### config.mk
export PLATFORM = ihp-sg13g2
export DESIGN_NAME = bram_port_arbiter_flat
export DESIGN_NICKNAME = d
export VERILOG_FILES = /design/src/rtl/bram_port_arbiter_if.sv /design/src/rtl/bram_port_arbiter.sv /design/src/flat_wrapper.sv
export SDC_FILE = /design/constraint.sdc
export NUM_CORES = 1
export LEC_CHECK = 0
export CAP_MARGIN = 10
export CELL_PAD_IN_SITES_DETAIL_PLACEMENT = 1
export CELL_PAD_IN_SITES_GLOBAL_PLACEMENT = 1
export CORE_MARGIN = 22
export CORE_UTILIZATION = 50
export CTS_CLUSTER_SIZE = 6
export DETAILED_ROUTE_END_ITERATION = 10
export DONT_BUFFER_PORTS = 1
export GPL_TIMING_DRIVEN = 0
export PLACE_DENSITY = 0.95
export REMOVE_ABC_BUFFERS = 1
export SLEW_MARGIN = 20
export SYNTH_ARGS = -nofsm -noshare
export SYNTH_HDL_FRONTEND = slang
export SYNTH_SLANG_ARGS = --single-unit
### constraint.sdc
create_clock -name clk_in -period 1.7 [get_ports clk_in]
set_input_delay 0.17 -clock clk_in [delete_from_list [all_inputs] [get_ports clk_in]]
set_output_delay 0.17 -clock clk_in [all_outputs]
set_load 0.005 [all_outputs]
### src/rtl/bram_port_arbiter_if.sv
// Bus bundle for bram_port_arbiter: host strobes, core handshake and the DATA BRAM port.
// With ARB_STALL_COUNT_EN defined it also carries the core stall counter and its clear.
interface bram_port_arbiter_if #(
   parameter int unsigned ADDR_WIDTH = 14,
   parameter int unsigned DATA_WIDTH = 64
);
   logic                  host_lock_in;
   logic [ADDR_WIDTH-1:0] host_addr_in;
   logic [DATA_WIDTH-1:0] host_wdata_in;
   logic                  host_we_in;
   logic                  host_re_in;
   logic [DATA_WIDTH-1:0] host_rdata_out;
   logic                  host_rvalid_out;

   logic                  core_req_in;
   logic                  core_we_in;
   logic [ADDR_WIDTH-1:0] core_addr_in;
   logic [DATA_WIDTH-1:0] core_wdata_in;
   logic                  core_lock_in;
   logic                  core_grant_out;
   logic [DATA_WIDTH-1:0] core_rdata_out;
   logic                  core_rvalid_out;
   logic                  core_preempted_out;

   logic [ADDR_WIDTH-1:0] bram_addr_out;
   logic [DATA_WIDTH-1:0] bram_wdata_out;
   logic                  bram_we_out;
   logic                  bram_en_out;
   logic [DATA_WIDTH-1:0] bram_rdata_in;

`ifdef ARB_STALL_COUNT_EN
   logic                  stall_count_clr_in;
   logic [31:0]           core_stall_count_out;
`endif

   // Arbiter side
   modport slave (
`ifdef ARB_STALL_COUNT_EN
      input  stall_count_clr_in,
      output core_stall_count_out,
`endif
      input  host_lock_in, host_addr_in, host_wdata_in, host_we_in, host_re_in,
      output host_rdata_out, host_rvalid_out,
      input  core_req_in, core_we_in, core_addr_in, core_wdata_in, core_lock_in,
      output core_grant_out, core_rdata_out, core_rvalid_out, core_preempted_out,
      output bram_addr_out, bram_wdata_out, bram_we_out, bram_en_out,
      input  bram_rdata_in
   );

   // Environment side (comms, inference engine and BRAM)
   modport master (
`ifdef ARB_STALL_COUNT_EN
      output stall_count_clr_in,
      input  core_stall_count_out,
`endif
      output host_lock_in, host_addr_in, host_wdata_in, host_we_in, host_re_in,
      input  host_rdata_out, host_rvalid_out,
      output core_req_in, core_we_in, core_addr_in, core_wdata_in, core_lock_in,
      input  core_grant_out, core_rdata_out, core_rvalid_out, core_preempted_out,
      input  bram_addr_out, bram_wdata_out, bram_we_out, bram_en_out,
      output bram_rdata_in
   );
endinterface

### src/rtl/bram_port_arbiter.sv
// Two-master arbiter for the DATA BRAM port: host (never stalled) over core (req/grant).
// Optional macro ARB_STALL_COUNT_EN adds a saturating core stall counter with sync clear.
module bram_port_arbiter #(
   parameter int unsigned ADDR_WIDTH   = 14,
   parameter int unsigned DATA_WIDTH   = 64,
   parameter int unsigned READ_LATENCY = 2
) (
   input logic                clk_in,
   input logic                rst_in,
   bram_port_arbiter_if.slave bus
);
   localparam int unsigned LAST_STAGE = READ_LATENCY - 1;

   typedef enum logic [1:0] {
      ST_IDLE     = 2'd0,
      ST_CORE     = 2'd1,
      ST_HOST     = 2'd2,
      ST_HANDBACK = 2'd3
   } state_e;

   typedef struct packed {
      logic valid;
      logic to_core;
   } tag_t;

   state_e                    state_q;
   tag_t [READ_LATENCY-1:0]   tag_q;
   tag_t                      tag_d;

   logic                      host_access;
   logic                      core_grant;
   logic                      bram_en;
   logic                      bram_we;
   logic [ADDR_WIDTH-1:0]     bram_addr;
   logic [DATA_WIDTH-1:0]     bram_wdata;

   logic [DATA_WIDTH-1:0]     host_rdata_q;
   logic                      host_rvalid_q;
   logic [DATA_WIDTH-1:0]     core_rdata_q;
   logic                      core_rvalid_q;
   logic                      preempted_q;

   // Winner selection and BRAM command mux; gated by reset so the port is quiet in reset
   always_comb begin
      host_access = bus.host_we_in | bus.host_re_in;
      core_grant  = rst_in & bus.core_req_in & ~bus.host_lock_in & ~host_access &
                    ((state_q == ST_IDLE) | (state_q == ST_CORE));
      bram_en     = 1'b0;
      bram_we     = 1'b0;
      bram_addr   = '0;
      bram_wdata  = '0;
      tag_d       = '0;
      if (rst_in & host_access) begin
         bram_en       = 1'b1;
         bram_we       = bus.host_we_in;
         bram_addr     = bus.host_addr_in;
         bram_wdata    = bus.host_wdata_in;
         tag_d.valid   = ~bus.host_we_in;
         tag_d.to_core = 1'b0;
      end else if (core_grant) begin
         bram_en       = 1'b1;
         bram_we       = bus.core_we_in;
         bram_addr     = bus.core_addr_in;
         bram_wdata    = bus.core_wdata_in;
         tag_d.valid   = ~bus.core_we_in;
         tag_d.to_core = 1'b1;
      end
   end

   // Tag pipeline tracks each read's owner alongside the BRAM latency
   always_ff @(posedge clk_in or negedge rst_in) begin
      if (!rst_in) begin
         tag_q <= '0;
      end else begin
         tag_q[0] <= tag_d;
         for (int i = 1; i < int'(READ_LATENCY); i++) begin
            tag_q[i] <= tag_q[i-1];
         end
      end
   end

   // Capture douta for the owner of the tag leaving the pipeline
   always_ff @(posedge clk_in or negedge rst_in) begin
      if (!rst_in) begin
         host_rdata_q  <= '0;
         host_rvalid_q <= 1'b0;
         core_rdata_q  <= '0;
         core_rvalid_q <= 1'b0;
      end else begin
         host_rvalid_q <= tag_q[LAST_STAGE].valid & ~tag_q[LAST_STAGE].to_core;
         core_rvalid_q <= tag_q[LAST_STAGE].valid &  tag_q[LAST_STAGE].to_core;
         if (tag_q[LAST_STAGE].valid & ~tag_q[LAST_STAGE].to_core) begin
            host_rdata_q <= bus.bram_rdata_in;
         end
         if (tag_q[LAST_STAGE].valid & tag_q[LAST_STAGE].to_core) begin
            core_rdata_q <= bus.bram_rdata_in;
         end
      end
   end

   // Ownership FSM; HANDBACK is a guard cycle that absorbs a trailing comms strobe
   always_ff @(posedge clk_in or negedge rst_in) begin
      if (!rst_in) begin
         state_q     <= ST_IDLE;
         preempted_q <= 1'b0;
      end else begin
         preempted_q <= 1'b0;
         case (state_q)
            ST_IDLE: begin
               if (bus.host_lock_in) begin
                  state_q <= ST_HOST;
               end else if (core_grant & bus.core_lock_in) begin
                  state_q <= ST_CORE;
               end
            end
            ST_CORE: begin
               if (bus.host_lock_in) begin
                  state_q     <= ST_HOST;
                  preempted_q <= 1'b1;
               end else if (!bus.core_lock_in) begin
                  state_q <= ST_IDLE;
               end
            end
            ST_HOST: begin
               if (!bus.host_lock_in && !host_access) begin
                  state_q <= ST_HANDBACK;
               end
            end
            ST_HANDBACK: state_q <= ST_IDLE;
            default:     state_q <= ST_IDLE;
         endcase
      end
   end

`ifdef ARB_STALL_COUNT_EN
   logic [31:0] stall_cnt_q;

   // Cycles the core waited with a pending request; saturates, clear beats increment
   always_ff @(posedge clk_in or negedge rst_in) begin
      if (!rst_in) begin
         stall_cnt_q <= '0;
      end else if (bus.stall_count_clr_in) begin
         stall_cnt_q <= '0;
      end else if (bus.core_req_in && !core_grant && (stall_cnt_q != 32'hFFFF_FFFF)) begin
         stall_cnt_q <= stall_cnt_q + 32'd1;
      end
   end

   assign bus.core_stall_count_out = stall_cnt_q;
`endif

   assign bus.host_rdata_out     = host_rdata_q;
   assign bus.host_rvalid_out    = host_rvalid_q;
   assign bus.core_rdata_out     = core_rdata_q;
   assign bus.core_rvalid_out    = core_rvalid_q;
   assign bus.core_preempted_out = preempted_q;
   assign bus.core_grant_out     = core_grant;
   assign bus.bram_en_out        = bram_en;
   assign bus.bram_we_out        = bram_we;
   assign bus.bram_addr_out      = bram_addr;
   assign bus.bram_wdata_out     = bram_wdata;
endmodule

### src/flat_wrapper.sv
// flat-port wrapper written by rule: the top's interface ports become plain ports
module bram_port_arbiter_flat 
#(
   parameter int unsigned ADDR_WIDTH   = 14,
   parameter int unsigned DATA_WIDTH   = 64,
   parameter int unsigned READ_LATENCY = 2
)
  (clk_in, rst_in, bus_host_lock_in, bus_host_addr_in, bus_host_wdata_in, bus_host_we_in, bus_host_re_in, bus_host_rdata_out, bus_host_rvalid_out, bus_core_req_in, bus_core_we_in, bus_core_addr_in, bus_core_wdata_in, bus_core_lock_in, bus_core_grant_out, bus_core_rdata_out, bus_core_rvalid_out, bus_core_preempted_out, bus_bram_addr_out, bus_bram_wdata_out, bus_bram_we_out, bus_bram_en_out, bus_bram_rdata_in);
  bram_port_arbiter_if #(.ADDR_WIDTH(ADDR_WIDTH), .DATA_WIDTH(DATA_WIDTH)) bus_i ();
  input logic clk_in;
  input logic rst_in;
  input wire logic [$bits(bus_i.host_lock_in)-1:0] bus_host_lock_in;
  input wire logic [$bits(bus_i.host_addr_in)-1:0] bus_host_addr_in;
  input wire logic [$bits(bus_i.host_wdata_in)-1:0] bus_host_wdata_in;
  input wire logic [$bits(bus_i.host_we_in)-1:0] bus_host_we_in;
  input wire logic [$bits(bus_i.host_re_in)-1:0] bus_host_re_in;
  output wire logic [$bits(bus_i.host_rdata_out)-1:0] bus_host_rdata_out;
  output wire logic [$bits(bus_i.host_rvalid_out)-1:0] bus_host_rvalid_out;
  input wire logic [$bits(bus_i.core_req_in)-1:0] bus_core_req_in;
  input wire logic [$bits(bus_i.core_we_in)-1:0] bus_core_we_in;
  input wire logic [$bits(bus_i.core_addr_in)-1:0] bus_core_addr_in;
  input wire logic [$bits(bus_i.core_wdata_in)-1:0] bus_core_wdata_in;
  input wire logic [$bits(bus_i.core_lock_in)-1:0] bus_core_lock_in;
  output wire logic [$bits(bus_i.core_grant_out)-1:0] bus_core_grant_out;
  output wire logic [$bits(bus_i.core_rdata_out)-1:0] bus_core_rdata_out;
  output wire logic [$bits(bus_i.core_rvalid_out)-1:0] bus_core_rvalid_out;
  output wire logic [$bits(bus_i.core_preempted_out)-1:0] bus_core_preempted_out;
  output wire logic [$bits(bus_i.bram_addr_out)-1:0] bus_bram_addr_out;
  output wire logic [$bits(bus_i.bram_wdata_out)-1:0] bus_bram_wdata_out;
  output wire logic [$bits(bus_i.bram_we_out)-1:0] bus_bram_we_out;
  output wire logic [$bits(bus_i.bram_en_out)-1:0] bus_bram_en_out;
  input wire logic [$bits(bus_i.bram_rdata_in)-1:0] bus_bram_rdata_in;
  assign bus_i.host_lock_in = bus_host_lock_in;
  assign bus_i.host_addr_in = bus_host_addr_in;
  assign bus_i.host_wdata_in = bus_host_wdata_in;
  assign bus_i.host_we_in = bus_host_we_in;
  assign bus_i.host_re_in = bus_host_re_in;
  assign bus_host_rdata_out = bus_i.host_rdata_out;
  assign bus_host_rvalid_out = bus_i.host_rvalid_out;
  assign bus_i.core_req_in = bus_core_req_in;
  assign bus_i.core_we_in = bus_core_we_in;
  assign bus_i.core_addr_in = bus_core_addr_in;
  assign bus_i.core_wdata_in = bus_core_wdata_in;
  assign bus_i.core_lock_in = bus_core_lock_in;
  assign bus_core_grant_out = bus_i.core_grant_out;
  assign bus_core_rdata_out = bus_i.core_rdata_out;
  assign bus_core_rvalid_out = bus_i.core_rvalid_out;
  assign bus_core_preempted_out = bus_i.core_preempted_out;
  assign bus_bram_addr_out = bus_i.bram_addr_out;
  assign bus_bram_wdata_out = bus_i.bram_wdata_out;
  assign bus_bram_we_out = bus_i.bram_we_out;
  assign bus_bram_en_out = bus_i.bram_en_out;
  assign bus_i.bram_rdata_in = bus_bram_rdata_in;
  bram_port_arbiter #(.ADDR_WIDTH(ADDR_WIDTH), .DATA_WIDTH(DATA_WIDTH), .READ_LATENCY(READ_LATENCY)) u_core (.clk_in(clk_in), .rst_in(rst_in), .bus(bus_i));
endmodule
==> results summary, run 1 <==
The total non-filler cell area in the finished layout came out at 14,600 um2. Among the stages of the critical path, the cell type that occurs most often is sg13g2_buf_1. The critical path's largest stage delay came out at 0.40 ns. The via density per instance is 7.17. The flow ran to the end, but the final reports show violations. The total count of hold-check failures in the final report is 0. The count of nets left with antenna violations after detail routing came out at 0. For the worst setup path, the data required time is 1.53 ns. The number of design-rule violations left by the first detailed-router iteration came out at 416. The proportion of netlist area held by the largest area contributor came out at 0.557. The launching element type of the critical path is a primary input.

Relative to the synthesized area, the layout overhead comes to 20.8%. The largest individual stage delay along the critical path comes from the cell sg13g2_dlygate4sd3_1. The headroom to the max-slew limit came out at 0.879. For this run, the total global-route usage over all layers was measured as 0.134. The number of standard-cell rows in the floorplan is 40. The worst hold-check path type is reg2reg. Data arrives at the worst endpoint at 1.49 ns.

After legalization and detailed placement, the total HPWL measured 29,000 um. The warning count from the yosys run is 1. The number of well taps is 0. The root buffer cell is sg13g2_buf_8. The total iterations of the first detailed-routing run is 5. The number of nets in the layout is 946. In this run the power density over the cells is 674 nW/um2.

In this run the register-to-register setup slack is 0.06 ns. The time the worst path needs with I/O delays and setup came out at 1.66 ns. The clock tree from TritonCTS is built. Walking the worst path, the cells encountered are dlygate4sd3_1, nor2_2, and4_2, buf_1, buf_1, buf_1, a21o_1. The placeable core area is 23,400 um2. The number of antenna diodes in the final layout is 0.

The die extent in y came out at 199 um. The total of buffers placed on input and output ports is 0. The overall via count from detail_route came out at 5,197. Setup repair after global routing could not meet its margin everywhere.

Leaving out fill and tap cells, the most frequent cell in the layout is sg13g2_dfrbpq_1. In the final layout, the share of cells above drive strength 1 is 0.0855. The setup violation total in the final timing report is 0.

In the layout the commonest cells are sg13g2_dfrbpq_1 (137), sg13g2_mux2_1 (128), sg13g2_inv_1 (88), sg13g2_a21o_1 (80), sg13g2_nor2_1 (79). The worst-case clock buffer depth is 3. The largest total area in the synthesized netlist belongs to sg13g2_dfrbpq_1.

The cell area after technology mapping came out at 12,100 um2. The maximum number of pins on one net before global-route repair is 56. After routing, the total negative slack on setup checks comes to 0 ns. The number of synthesized register bits came out at 137.

From left edge to right edge, the die measures 199 um. The number of design rule violations left after detail routing came out at 0. The first global-routing pass estimated 55,100 um of wire.

The number of instances in the synthesized netlist came out at 551. The H-tree depth reported by CTS is 5. Summed over all cells, the static leakage comes to 614 nW. The distinct cell type count of the synthesized netlist is 22. The mean cell area of the mapped netlist is 21.9 um2. The final-report max-slew violation count is 0.

The standard cell area after detailed placement came out at 11,600 um2. The critical path contains buffers and inverters numbering 4 combined. The number of maximum-capacitance constraint violations is 0.

The via count of the first global-routing pass is 5,237. The clock latency reported for the late side of the worst-skew pair is 0.37 ns. Dividing the detail-routed wire length by the instance count gives 59.2 um. The die outline area came out at 39,700 um2. The worst voltage drop across the vdd grid came out at 0.00499 V.

The leftover overflow at the end of global routing is 0. The gate family responsible for the most delay along the worst path is buffers and inverters. The number of clock sinks seen by CTS is 137. The sequential area share after synthesis came out at 0.557.

The number of antenna violations at the first check in global routing is 0. The sort of element at the end of the critical path is an output pin. The predominant post-synthesis flop cell is sg13g2_dfrbpq_1.

The global placer's final weighted congestion came out at 0.795. The max-fanout violation count came out at 1. The slew at the pin with the worst max-slew slack came out at 0.303 ns. TritonCTS created 49 clock buffers. The worst setup path is of the in2out kind.

The final reports fail on fanout limit. The initial utilization of the core area, before any placement, comes to 0.514. For the final database, setup skew stands at 0.0128 ns. The peak clock frequency supported by timing is 602 MHz. Clock-pin slew was measured on the worst setup and hold paths at 0.02 ns. Of the available clock period, the critical path in the final layout requires 0.977. For this block, the routed nets add up to 42,900 um of wire. Of all nets on the critical path, the largest fanout is 8.

By area the synthesized netlist is led by sg13g2_dfrbpq_1 (56%), sg13g2_mux2_1 (19%), sg13g2_a21o_1 (8.4%). The count of boundary I/O pins is 440.
-- registers in the layout (all words and copies together) (netlist names) --
name                           cells
u_core.bus.host_rdata_out         64
u_core.tag_q                       4
u_core.bus.core_preempted_out      1
u_core.bus.host_rvalid_out         1
u_core.bus.core_rvalid_out         1
u_core.state_q                     2
u_core.bus.core_rdata_out         64
-- stage by stage --
stage | setup slack (ns) | total power, mW | std cells | util | hold WS (ns)
floorplan | -0.680 | 5.24 | 520 | - | 0.184
global placement | -1.26 | 5.42 | 520 | 0.479 | 0.184
detailed placement | 0.0558 | 5.45 | 570 | 0.495 | 0.188
CTS | 0.0198 | 9.67 | 700 | 0.612 | 0.204
global route | -0.0463 | 9.99 | 725 | 0.621 | 0.203
finish | 0.0388 | 9.81 | 725 | 0.621 | 0.196
-- logic make-up after synthesis --
logic type      after synthesis  synth area share
simple gates                 91            0.0585
buf+inv                     111             0.105
mux                         128             0.193
compound gates               84            0.0874
flops                       137             0.557
-- worst register-to-register path: cells and delay by family (launching register included) --
kind                   cells  stage delay (ns)
buffers and inverters      4             0.99
flip-flops                 1             0.19
multiplexers               1             0.24
AND/OR/NAND/NOR            1             0.10
-- cells in the mapped netlist (2+ instances only) --
cell,n
sg13g2_a21o_1,80
sg13g2_nor2b_1,2
sg13g2_buf_16,9
sg13g2_buf_2,4
sg13g2_nor2_2,2
sg13g2_nor2_1,79
sg13g2_a21oi_1,2
sg13g2_buf_8,13
sg13g2_inv_1,79
sg13g2_buf_4,5
sg13g2_mux2_1,128
sg13g2_and2_1,2
sg13g2_dfrbpq_1,137
-- layer usage --
layer	GRT usage	up-vias	routed length, um
Metal1	-	2271	-
Metal2	0.325	2698	20700
Metal3	0.217	217	20200
Metal4	0.00520	11	1960
Metal5	0	-	93
-- report_power, final --
group | internal [mW] | switching (mW)
logic | 0.344 | 0.305
registers | 4.76 | 0.270
clock network | 2.80 | 1.33
total | 7.90 | 1.91
-- layout make-up --
type                            instances  area [um2]
Fill cell                            1305        8880
Sequential cell                       137        6710
Multi-Input combinational cell        303        4080
Timing Repair Buffer                  147        1770
Clock buffer                           49        1500
Inverter                               80         441
Clock inverter                          9        49.0
-- what timing repair did --
action	in CTS	in global routing
endpoints found under the hold margin	188	0
resized for setup	5	5
hold buffers	73	0
endpoints found under the setup margin	14	8
setup buffers	0	2
pin swaps	1	1
-- worst paths after layout --
check | from | endpoint | cells after the start
max in group asynchronous | rst_in | u_core.state_q[1]$_DFFE_PN0P_ | 5
min in group asynchronous | rst_in | u_core.bus.host_rdata_out[61]$_DFFE_PN0P_ | 2
hold / removal | u_core.tag_q[1]$_DFF_PN0_ | u_core.tag_q[3]$_DFF_PN0_ | 0
setup reg to reg | u_core.tag_q[3]$_DFF_PN0_ | u_core.bus.host_rdata_out[0]$_DFFE_PN0P_ | 6
hold reg to reg | u_core.tag_q[1]$_DFF_PN0_ | u_core.tag_q[3]$_DFF_PN0_ | 0
setup / recovery | bus_host_lock_in | bus_bram_addr_out[0] | 7
No activity file was read; power rests on OpenSTA's default activity.
==> run 2, diff against run 1 <==
--- a/config.mk
+++ b/config.mk
@@ -8,12 +8,12 @@
 export CAP_MARGIN = 10
 export CELL_PAD_IN_SITES_DETAIL_PLACEMENT = 1
 export CELL_PAD_IN_SITES_GLOBAL_PLACEMENT = 1
+export CORE_ASPECT_RATIO = 0.7
 export CORE_MARGIN = 22
 export CORE_UTILIZATION = 50
 export CTS_CLUSTER_SIZE = 6
 export DETAILED_ROUTE_END_ITERATION = 10
 export DONT_BUFFER_PORTS = 1
-export GPL_TIMING_DRIVEN = 0
 export PLACE_DENSITY = 0.95
 export REMOVE_ABC_BUFFERS = 1
 export SLEW_MARGIN = 20
==> results summary, run 2 (synthesis results as in run 1) <==
The final worst hold slack came out at -0.0758 ns (was 0.196 ns). The via density per instance is 7.10 (was 7.17). The launching element type of the critical path was a primary input (unchanged).

The time the worst path needs with I/O delays and setup was 1.62 ns (was 1.66 ns). The arrival time reported for the critical path endpoint came out at 1.45 ns (was 1.49 ns). The final HPWL from detailed placement is 27,900 um (was 29,000 um). The worst-case setup slack after placement came to 0.304 ns (was 0.0558 ns). The max-fanout violation count was 4 (was 1).

The library cell contributing the largest single delay on the critical path was sg13g2_dlygate4sd3_1 (unchanged). The share of total power consumed by net switching is 0.193 (was 0.194). The data required time of the critical path was 1.53 ns (about the same). The peak clock frequency supported by timing was 618 MHz (was 602 MHz). The switching power total is 1.89 mW (was 1.91 mW). The area of the multi-input gates came out at 4080 um2 (unchanged). The clock latency reported for the late side of the worst-skew pair is 0.37 ns (about the same). The maximum fanout along the worst path came to 8 (unchanged).

The clock tree from TritonCTS is built (unchanged). The number of design-rule violations left by the first detailed-router iteration came to 368 (was 416). The width of the die is 230 um (was 199 um). The number of maximum-capacitance constraint violations came out at 0 (unchanged). Highest-count cells in the layout ignoring fill and taps: sg13g2_dfrbpq_1 (137), sg13g2_mux2_1 (128), sg13g2_inv_1 (88), sg13g2_a21o_1 (80), sg13g2_nor2_1 (79) (unchanged).

The logic gate share of total power came to 0.062 (was 0.066). The global placer's final weighted congestion is 0.752 (was 0.795). The slew at the pin with the worst max-slew slack was 0.392 ns (was 0.303 ns). CP Cell Sequence: dlygate4sd3_1, nor2_2, and4_2, buf_2, buf_2, buf_2, a21o_1 (was dlygate4sd3_1, nor2_2, and4_2, buf_1, buf_1, buf_1, a21o_1).

The static leakage is 652 nW (was 614 nW). The number of fill cells in the layout was 1,354 (was 1,305). The total of buffers placed on input and output ports is 0 (unchanged). The overall via count from detail_route is 4,959 (was 5,197). The final routed wire length divided by cell count is 58.1 um (was 59.2 um). The critical path's largest stage delay came out at 0.42 ns (was 0.40 ns). The power density over cell area came out at 681 nW/um2 (was 674 nW/um2). The antenna diode count came to 0 (unchanged).

The die extent in y is 174 um (was 199 um). The standard cell area after detailed placement was 11,600 um2 (about the same). The die outline area came out at 39,900 um2 (was 39,700 um2). The number of well taps is 0 (unchanged). Result of the run: finished, violations left (unchanged).

The number of standard-cell rows in the floorplan is 34 (was 40). The area added between synthesis and finish is 19.2% (was 20.8%). The sort of element at the end of the critical path is an output pin (unchanged).

The number of buffers inserted during clock tree synthesis came out at 49 (unchanged). The headroom to the max-slew limit is 0.844 (was 0.879). The number of nets in the layout is 919 (was 946). The total routing resource utilization after global routing came out at 0.123 (was 0.134). The sequential cell area in the final layout came out at 6710 um2 (unchanged). The total count of hold-check failures in the final report came out at 72 (was 0). The placeable core area is 23,800 um2 (was 23,400 um2). The worst-case clock buffer depth is 3 (unchanged). The setup violation total in the final timing report was 0 (unchanged). The number of cells on the worst reg-to-reg path is 6 (unchanged). The clock transition at the registers of the reported paths is 0.03 ns (was 0.02 ns). The worst-case register-to-register setup slack came to 0.35 ns (was 0.06 ns).

The leftover overflow at the end of global routing came out at 0 (unchanged). The root buffer cell is sg13g2_buf_8 (unchanged). The total non-filler cell area in the finished layout was 14,400 um2 (was 14,600 um2). The post-route clock period utilization is 0.952 (was 0.977). The internal power contribution came out at 7.90 mW (about the same).

The total iterations of the first detailed-routing run was 5 (unchanged). The worst hold-check path type is in2async (was reg2reg). The maximum number of pins on one net before global-route repair was 142 (was 56). The total design power was 9.79 mW (was 9.81 mW).

The via count of the first global-routing pass is 5,154 (was 5,237). The maximum clock skew at final layout came out at 0.0132 ns (was 0.0128 ns). The cell repeated most along the worst path is sg13g2_buf_2 (was sg13g2_buf_1). The fraction of final layout cells with drive strength greater than 1 came out at 0.0946 (was 0.0855). The clock network fraction of total power came out at 0.425 (was 0.422). The count of boundary I/O pins is 440 (unchanged). The most frequent standard cell in the layout excluding fill and tap cells is sg13g2_dfrbpq_1 (unchanged). The number of clock sinks seen by CTS came out at 137 (unchanged).

The worst path setup slack after routing was 0.0811 ns (was 0.0388 ns). The category of the most critical setup path is in2out (unchanged). The H-tree depth reported by CTS came out at 5 (unchanged).

The final-report max-slew violation count is 0 (unchanged). The initial cell density of the core came out at 0.506 (was 0.514). The global-route wire length before repair came to 52,100 um (was 55,100 um). The sum of routed wire length over all layers came to 40,500 um (was 42,900 um). The count of nets left with antenna violations after detail routing came out at 0 (unchanged).

The worst voltage drop across the vdd grid came to 0.0226 V (was 0.00499 V). The number of antenna violations at the first check in global routing came out at 0 (unchanged). The number of design rule violations left after detail routing came out at 0 (unchanged). Violations in the final reports: hold timing, fanout limit (was fanout limit).

The portion of total power attributed to sequential cells is 0.513 (was 0.512).
run 2: per-stage QoR:
step,std cells,hold WS [ns],TNS [ns],utilization
after floorplan,520,0.184,-54.26,-
after global placement,568,0.186,0,0.488
after detailed placement,568,0.186,0,0.488
after CTS,694,-0.0723,0,0.600
after global routing,698,-0.0314,-0.0660,0.604
final,698,-0.0758,0,0.604
run 2: worst paths after layout:
check,start,endpoint
max,bus_host_lock_in,bus_bram_addr_out[12]
min,rst_in,u_core.bus.core_rdata_out[57]$_DFFE_PN0P_
max reg2reg,u_core.state_q[1]$_DFFE_PN0P_,u_core.tag_q[1]$_DFF_PN0_
min reg2reg,u_core.tag_q[0]$_DFF_PN0_,u_core.tag_q[2]$_DFF_PN0_
max in group asynchronous,rst_in,u_core.bus.host_rdata_out[55]$_DFFE_PN0P_
min in group clk_in,bus_core_req_in,u_core.tag_q[0]$_DFF_PN0_
run 2: worst max-delay path, delay by kind of cell:
| kind | cells | cell delay [ns] |
|---|---|---|
| and+or+nand+nor | 2 | 0.32 |
| AOI/OAI and AO/OA | 1 | 0.16 |
| buffers and inverters | 4 | 0.81 |
run 2: area by class of cell:
type | count | area share
clock buffer | 49 | 0.105
clock inverter | 9 | 0.00341
inverter | 80 | 0.0307
timing repair buffer | 120 | 0.111
sequential | 137 | 0.467
multi-input combinational | 303 | 0.284
run 2: timing repair:
item | CTS | global route
resized for setup | 3 | 2
hold buffers | 68 | 4
setup endpoints to repair | 10 | 16
endpoints found under the hold margin | 192 | 42
setup buffers | 0 | 0
gates cloned | 0 | 0
run 2: per-layer routing:
layer   up-vias  GRT usage  wire length (um)
Metal2     2573      0.309             20700
Metal1     2205          -                 -
Metal5        -          0                20
Metal4        4    0.00514              1480
Metal3      177      0.192             18300
run 2: power groups by stage:
stage                     combinational [mW]  clock [mW]  sequential [mW]
after global placement                 0.389           0             5.01
after global routing                   0.652        4.31             5.05
after floorplan                        0.351           0             4.89
after CTS                              0.550        4.05             5.01
final                                  0.610        4.16             5.02
after detailed placement               0.421           0             5.02
==> run 3, diff against run 2 <==
--- a/config.mk
+++ b/config.mk
@@ -9,12 +9,14 @@
 export CELL_PAD_IN_SITES_DETAIL_PLACEMENT = 1
 export CELL_PAD_IN_SITES_GLOBAL_PLACEMENT = 1
 export CORE_ASPECT_RATIO = 0.7
-export CORE_MARGIN = 22
+export CORE_MARGIN = 25
 export CORE_UTILIZATION = 50
+export CTS_CLUSTER_DIAMETER = 80
 export CTS_CLUSTER_SIZE = 6
 export DETAILED_ROUTE_END_ITERATION = 10
 export DONT_BUFFER_PORTS = 1
 export PLACE_DENSITY = 0.95
+export RECOVER_POWER = 25
 export REMOVE_ABC_BUFFERS = 1
 export SLEW_MARGIN = 20
 export SYNTH_ARGS = -nofsm -noshare
==> results summary, run 3 (synthesis results as in run 1) <==
The maximum clock skew at final layout is 0.0125 ns (was 0.0132 ns). The slew at the pin with the worst max-slew slack is 0.281 ns (was 0.392 ns). The standard cell area after detailed placement came out at 11,700 um2 (was 11,600 um2). The root buffer cell is sg13g2_buf_8 (unchanged). The total routing resource utilization after global routing was 0.136 (was 0.123). The maximum number of pins on one net before global-route repair came out at 130 (was 142).

The worst-case register-to-register setup slack is 0.23 ns (was 0.35 ns). The highest routed metal layer is Metal5 (unchanged). The total count of hold-check failures in the final report came out at 56 (was 72). The cell repeated most along the worst path is sg13g2_buf_8 (was sg13g2_buf_2).

The sort of element at the end of the critical path is an output pin (unchanged). The placeable core area came out at 23,100 um2 (was 23,800 um2). The fraction of final layout cells with drive strength greater than 1 is 0.106 (was 0.0946). The maximum fanout along the worst path is 8 (unchanged). Violations in the final reports: hold timing, fanout limit (unchanged).

The headroom to the max-slew limit came out at 0.888 (was 0.844). The number of design-rule violations left by the first detailed-router iteration came to 507 (was 368). The total non-filler cell area in the finished layout came out at 14,400 um2 (about the same). The internal power contribution was 7.90 mW (about the same). The power density over cell area came out at 681 nW/um2 (about the same).

The setup violation total in the final timing report was 0 (unchanged). The total of buffers placed on input and output ports is 0 (unchanged). The count of nets left with antenna violations after detail routing came out at 0 (unchanged). The final-report max-slew violation count is 0 (unchanged). The overall via count from detail_route came to 5,178 (was 4,959). The startpoint of the lowest-slack register-to-register path was u_core.state_q[1]$_DFFE_PN0P_ (unchanged). The width of the die came out at 236 um (was 230 um).

The peak clock frequency supported by timing is 612 MHz (was 618 MHz). The final worst hold slack came out at -0.0725 ns (was -0.0758 ns). The critical path's largest stage delay came out at 0.20 ns (was 0.42 ns). The number of clock sinks seen by CTS came out at 137 (unchanged).

The static leakage is 604 nW (was 652 nW). The sum of routed wire length over all layers was 44,600 um (was 40,500 um). The arrival time reported for the critical path endpoint is 1.46 ns (was 1.45 ns).

The post-route clock period utilization came out at 0.961 (was 0.952). CP Cell Sequence: nor2_2, and4_2, buf_8, buf_8, buf_8, buf_8, buf_8, buf_4, a21o_1 (was dlygate4sd3_1, nor2_2, and4_2, buf_2, buf_2, buf_2, a21o_1). The data required time of the critical path came out at 1.53 ns (about the same). The portion of total power attributed to sequential cells came out at 0.512 (was 0.513).

The number of design rule violations left after detail routing is 0 (unchanged). The H-tree depth reported by CTS was 5 (unchanged). The area of the multi-input gates came out at 4080 um2 (unchanged). The number of fill cells in the layout is 1,261 (was 1,354). The worst hold-check path type was in2async (unchanged). The time the worst path needs with I/O delays and setup came to 1.63 ns (was 1.62 ns).

The die outline area is 42,400 um2 (was 39,900 um2). The number of well taps was 0 (unchanged). The number of antenna violations at the first check in global routing came to 0 (unchanged). The clock network fraction of total power is 0.425 (about the same). The share of total power consumed by net switching came out at 0.196 (was 0.193). The critical path startpoint is u_core.state_q[1]$_DFFE_PN0P_ (was bus_host_lock_in). The max-fanout violation count came out at 1 (was 4).

The number of buffers inserted during clock tree synthesis is 49 (unchanged). The launching element type of the critical path is a register (was primary input). The sequential cell area in the final layout came out at 6710 um2 (about the same). Setup repair after global routing left no endpoint under its margin. The number of cells on the worst reg-to-reg path came to 7 (was 6).

The clock latency reported for the late side of the worst-skew pair is 0.37 ns (about the same). The count of boundary I/O pins came to 440 (unchanged). The global-route wire length before repair was 59,600 um (was 52,100 um). The antenna diode count came out at 0 (unchanged). The number of nets in the layout came out at 921 (was 919). The library cell contributing the largest single delay on the critical path was sg13g2_dfrbpq_2 (was sg13g2_dlygate4sd3_1).

The sum of negative setup slack is 0 ns (unchanged). The switching power total came out at 1.92 mW (was 1.89 mW). The most frequent standard cell in the layout excluding fill and tap cells is sg13g2_dfrbpq_1 (unchanged). Result of the run: finished, violations left (unchanged). The leftover overflow at the end of global routing is 0 (unchanged). The clock tree from TritonCTS is built (unchanged). The end point of the critical path is bus_bram_wdata_out[40] (was bus_bram_addr_out[12]). Highest-count cells in the layout ignoring fill and taps: sg13g2_dfrbpq_1 (136), sg13g2_mux2_1 (128), sg13g2_inv_1 (88), sg13g2_a21o_1 (80), sg13g2_nor2_1 (79) (was sg13g2_dfrbpq_1 (137), sg13g2_mux2_1 (128), sg13g2_inv_1 (88), sg13g2_a21o_1 (80), sg13g2_nor2_1 (79)). The total iterations of the first detailed-routing run is 5 (unchanged). The number of maximum-capacitance constraint violations is 0 (unchanged). The category of the most critical setup path is reg2out (was in2out). The worst-case clock buffer depth came out at 3 (unchanged). The utilization of the core after routing is 0.626 (was 0.604). The initial cell density of the core was 0.523 (was 0.506).

The final routed wire length divided by cell count is 63.7 um (was 58.1 um). The capture instance of the worst register-to-register path is u_core.tag_q[1]$_DFF_PN0_ (unchanged). The number of standard-cell rows in the floorplan came out at 33 (was 34). The routed wire length on Metal3 came out at 20,300 um (was 18,300 um).

The Metal2 wire length came to 22,800 um (was 20,700 um). The die extent in y is 180 um (was 174 um). The logic gate share of total power came out at 0.063 (was 0.062).

The final HPWL from detailed placement came to 30,100 um (was 27,900 um). The clock transition at the registers of the reported paths is 0.03 ns (about the same). The via count of the first global-routing pass came out at 5,381 (was 5,154).

The worst voltage drop across the vdd grid came to 0.00682 V (was 0.0226 V). The via density per instance was 7.40 (was 7.10). The global placer's final weighted congestion is 0.772 (was 0.752).

The area added between synthesis and finish came to 19.7% (was 19.2%). The routed length on Metal4 is 1390 um (was 1480 um).
-- run 3: cell count changes in the layout (fill, tap and decap cells not counted), sizes merged --
cell / change
dlygate4sd2: +1
buf: +3
dlygate4sd3: -2
-- run 3: power groups by stage --
stage | Combinational, mW | Clock, mW | Sequential, mW
3_5_place_dp | 0.424 | 0 | 5.03
5_1_grt | 0.650 | 4.32 | 5.06
6_report | 0.614 | 4.17 | 5.03
4_1_cts | 0.570 | 4.07 | 5.01
3_3_place_gp | 0.394 | 0 | 5.01
2_1_floorplan | 0.351 | 0 | 4.89
-- run 3: routing by layer --
| layer | vias up | GRT usage |
|---|---|---|
| Metal1 | 2219 | - |
| Metal2 | 2742 | 0.342 |
| Metal3 | 211 | 0.214 |
| Metal4 | 6 | 0.00328 |
| Metal5 | - | 0 |
-- run 3: worst max-delay path: cells and delay by family (launching register included) --
family,cells,cell delay (ns)
buffers and inverters,6,0.50
flip-flops,1,0.20
AND/OR/NAND/NOR,2,0.27
AO/OA/AOI/OAI,1,0.14
-- run 3: repair_timing --
item | in CTS | in global routing
setup buffers | 1 | 1
resized for setup | 2 | 7
hold buffers | 70 | 0
pin swaps | 1 | 0
endpoints found under the hold margin | 145 | 0
setup endpoints to repair | 16 | 22
-- run 3: through the flow --
| step | power (mW) | setup WS, ns | hold WS (ns) | cells |
|---|---|---|---|---|
| finish | 9.82 | 0.0657 | -0.0725 | 700 |
| global placement | 5.41 | 0.239 | 0.185 | 567 |
| detailed placement | 5.45 | 0.214 | 0.186 | 568 |
| floorplan | 5.24 | -0.680 | 0.184 | 520 |
| global route | 10.0 | 0.00688 | 0.0161 | 700 |
| CTS | 9.65 | 0.00387 | 0.00885 | 697 |
-- run 3: how the worst min path moves through the flow --
stage | from | to | slack [ns] | cells after the start
after floorplan | u_core.tag_q[0]$_DFF_PN0_ | u_core.tag_q[2]$_DFF_PN0_ | 0.18 | 0
after detailed placement | u_core.tag_q[0]$_DFF_PN0_ | u_core.tag_q[2]$_DFF_PN0_ | 0.19 | 0
after CTS | rst_in | u_core.bus.core_rdata_out[57]$_DFFE_PN0P_ | 0.009 | 0
after global placement | u_core.tag_q[1]$_DFF_PN0_ | u_core.tag_q[3]$_DFF_PN0_ | 0.19 | 0
final | rst_in | u_core.bus.core_rdata_out[31]$_DFFE_PN0P_ | -0.07 | 0
after global routing | rst_in | u_core.bus.core_rdata_out[31]$_DFFE_PN0P_ | 0.02 | 0
-- run 3: area by class of cell --
type,instances,share of cell area
inverter,80,0.0306
timing repair buffer,122,0.114
multi-input combinational,303,0.283
clock inverter,9,0.00340
clock buffer,49,0.104
sequential,137,0.465
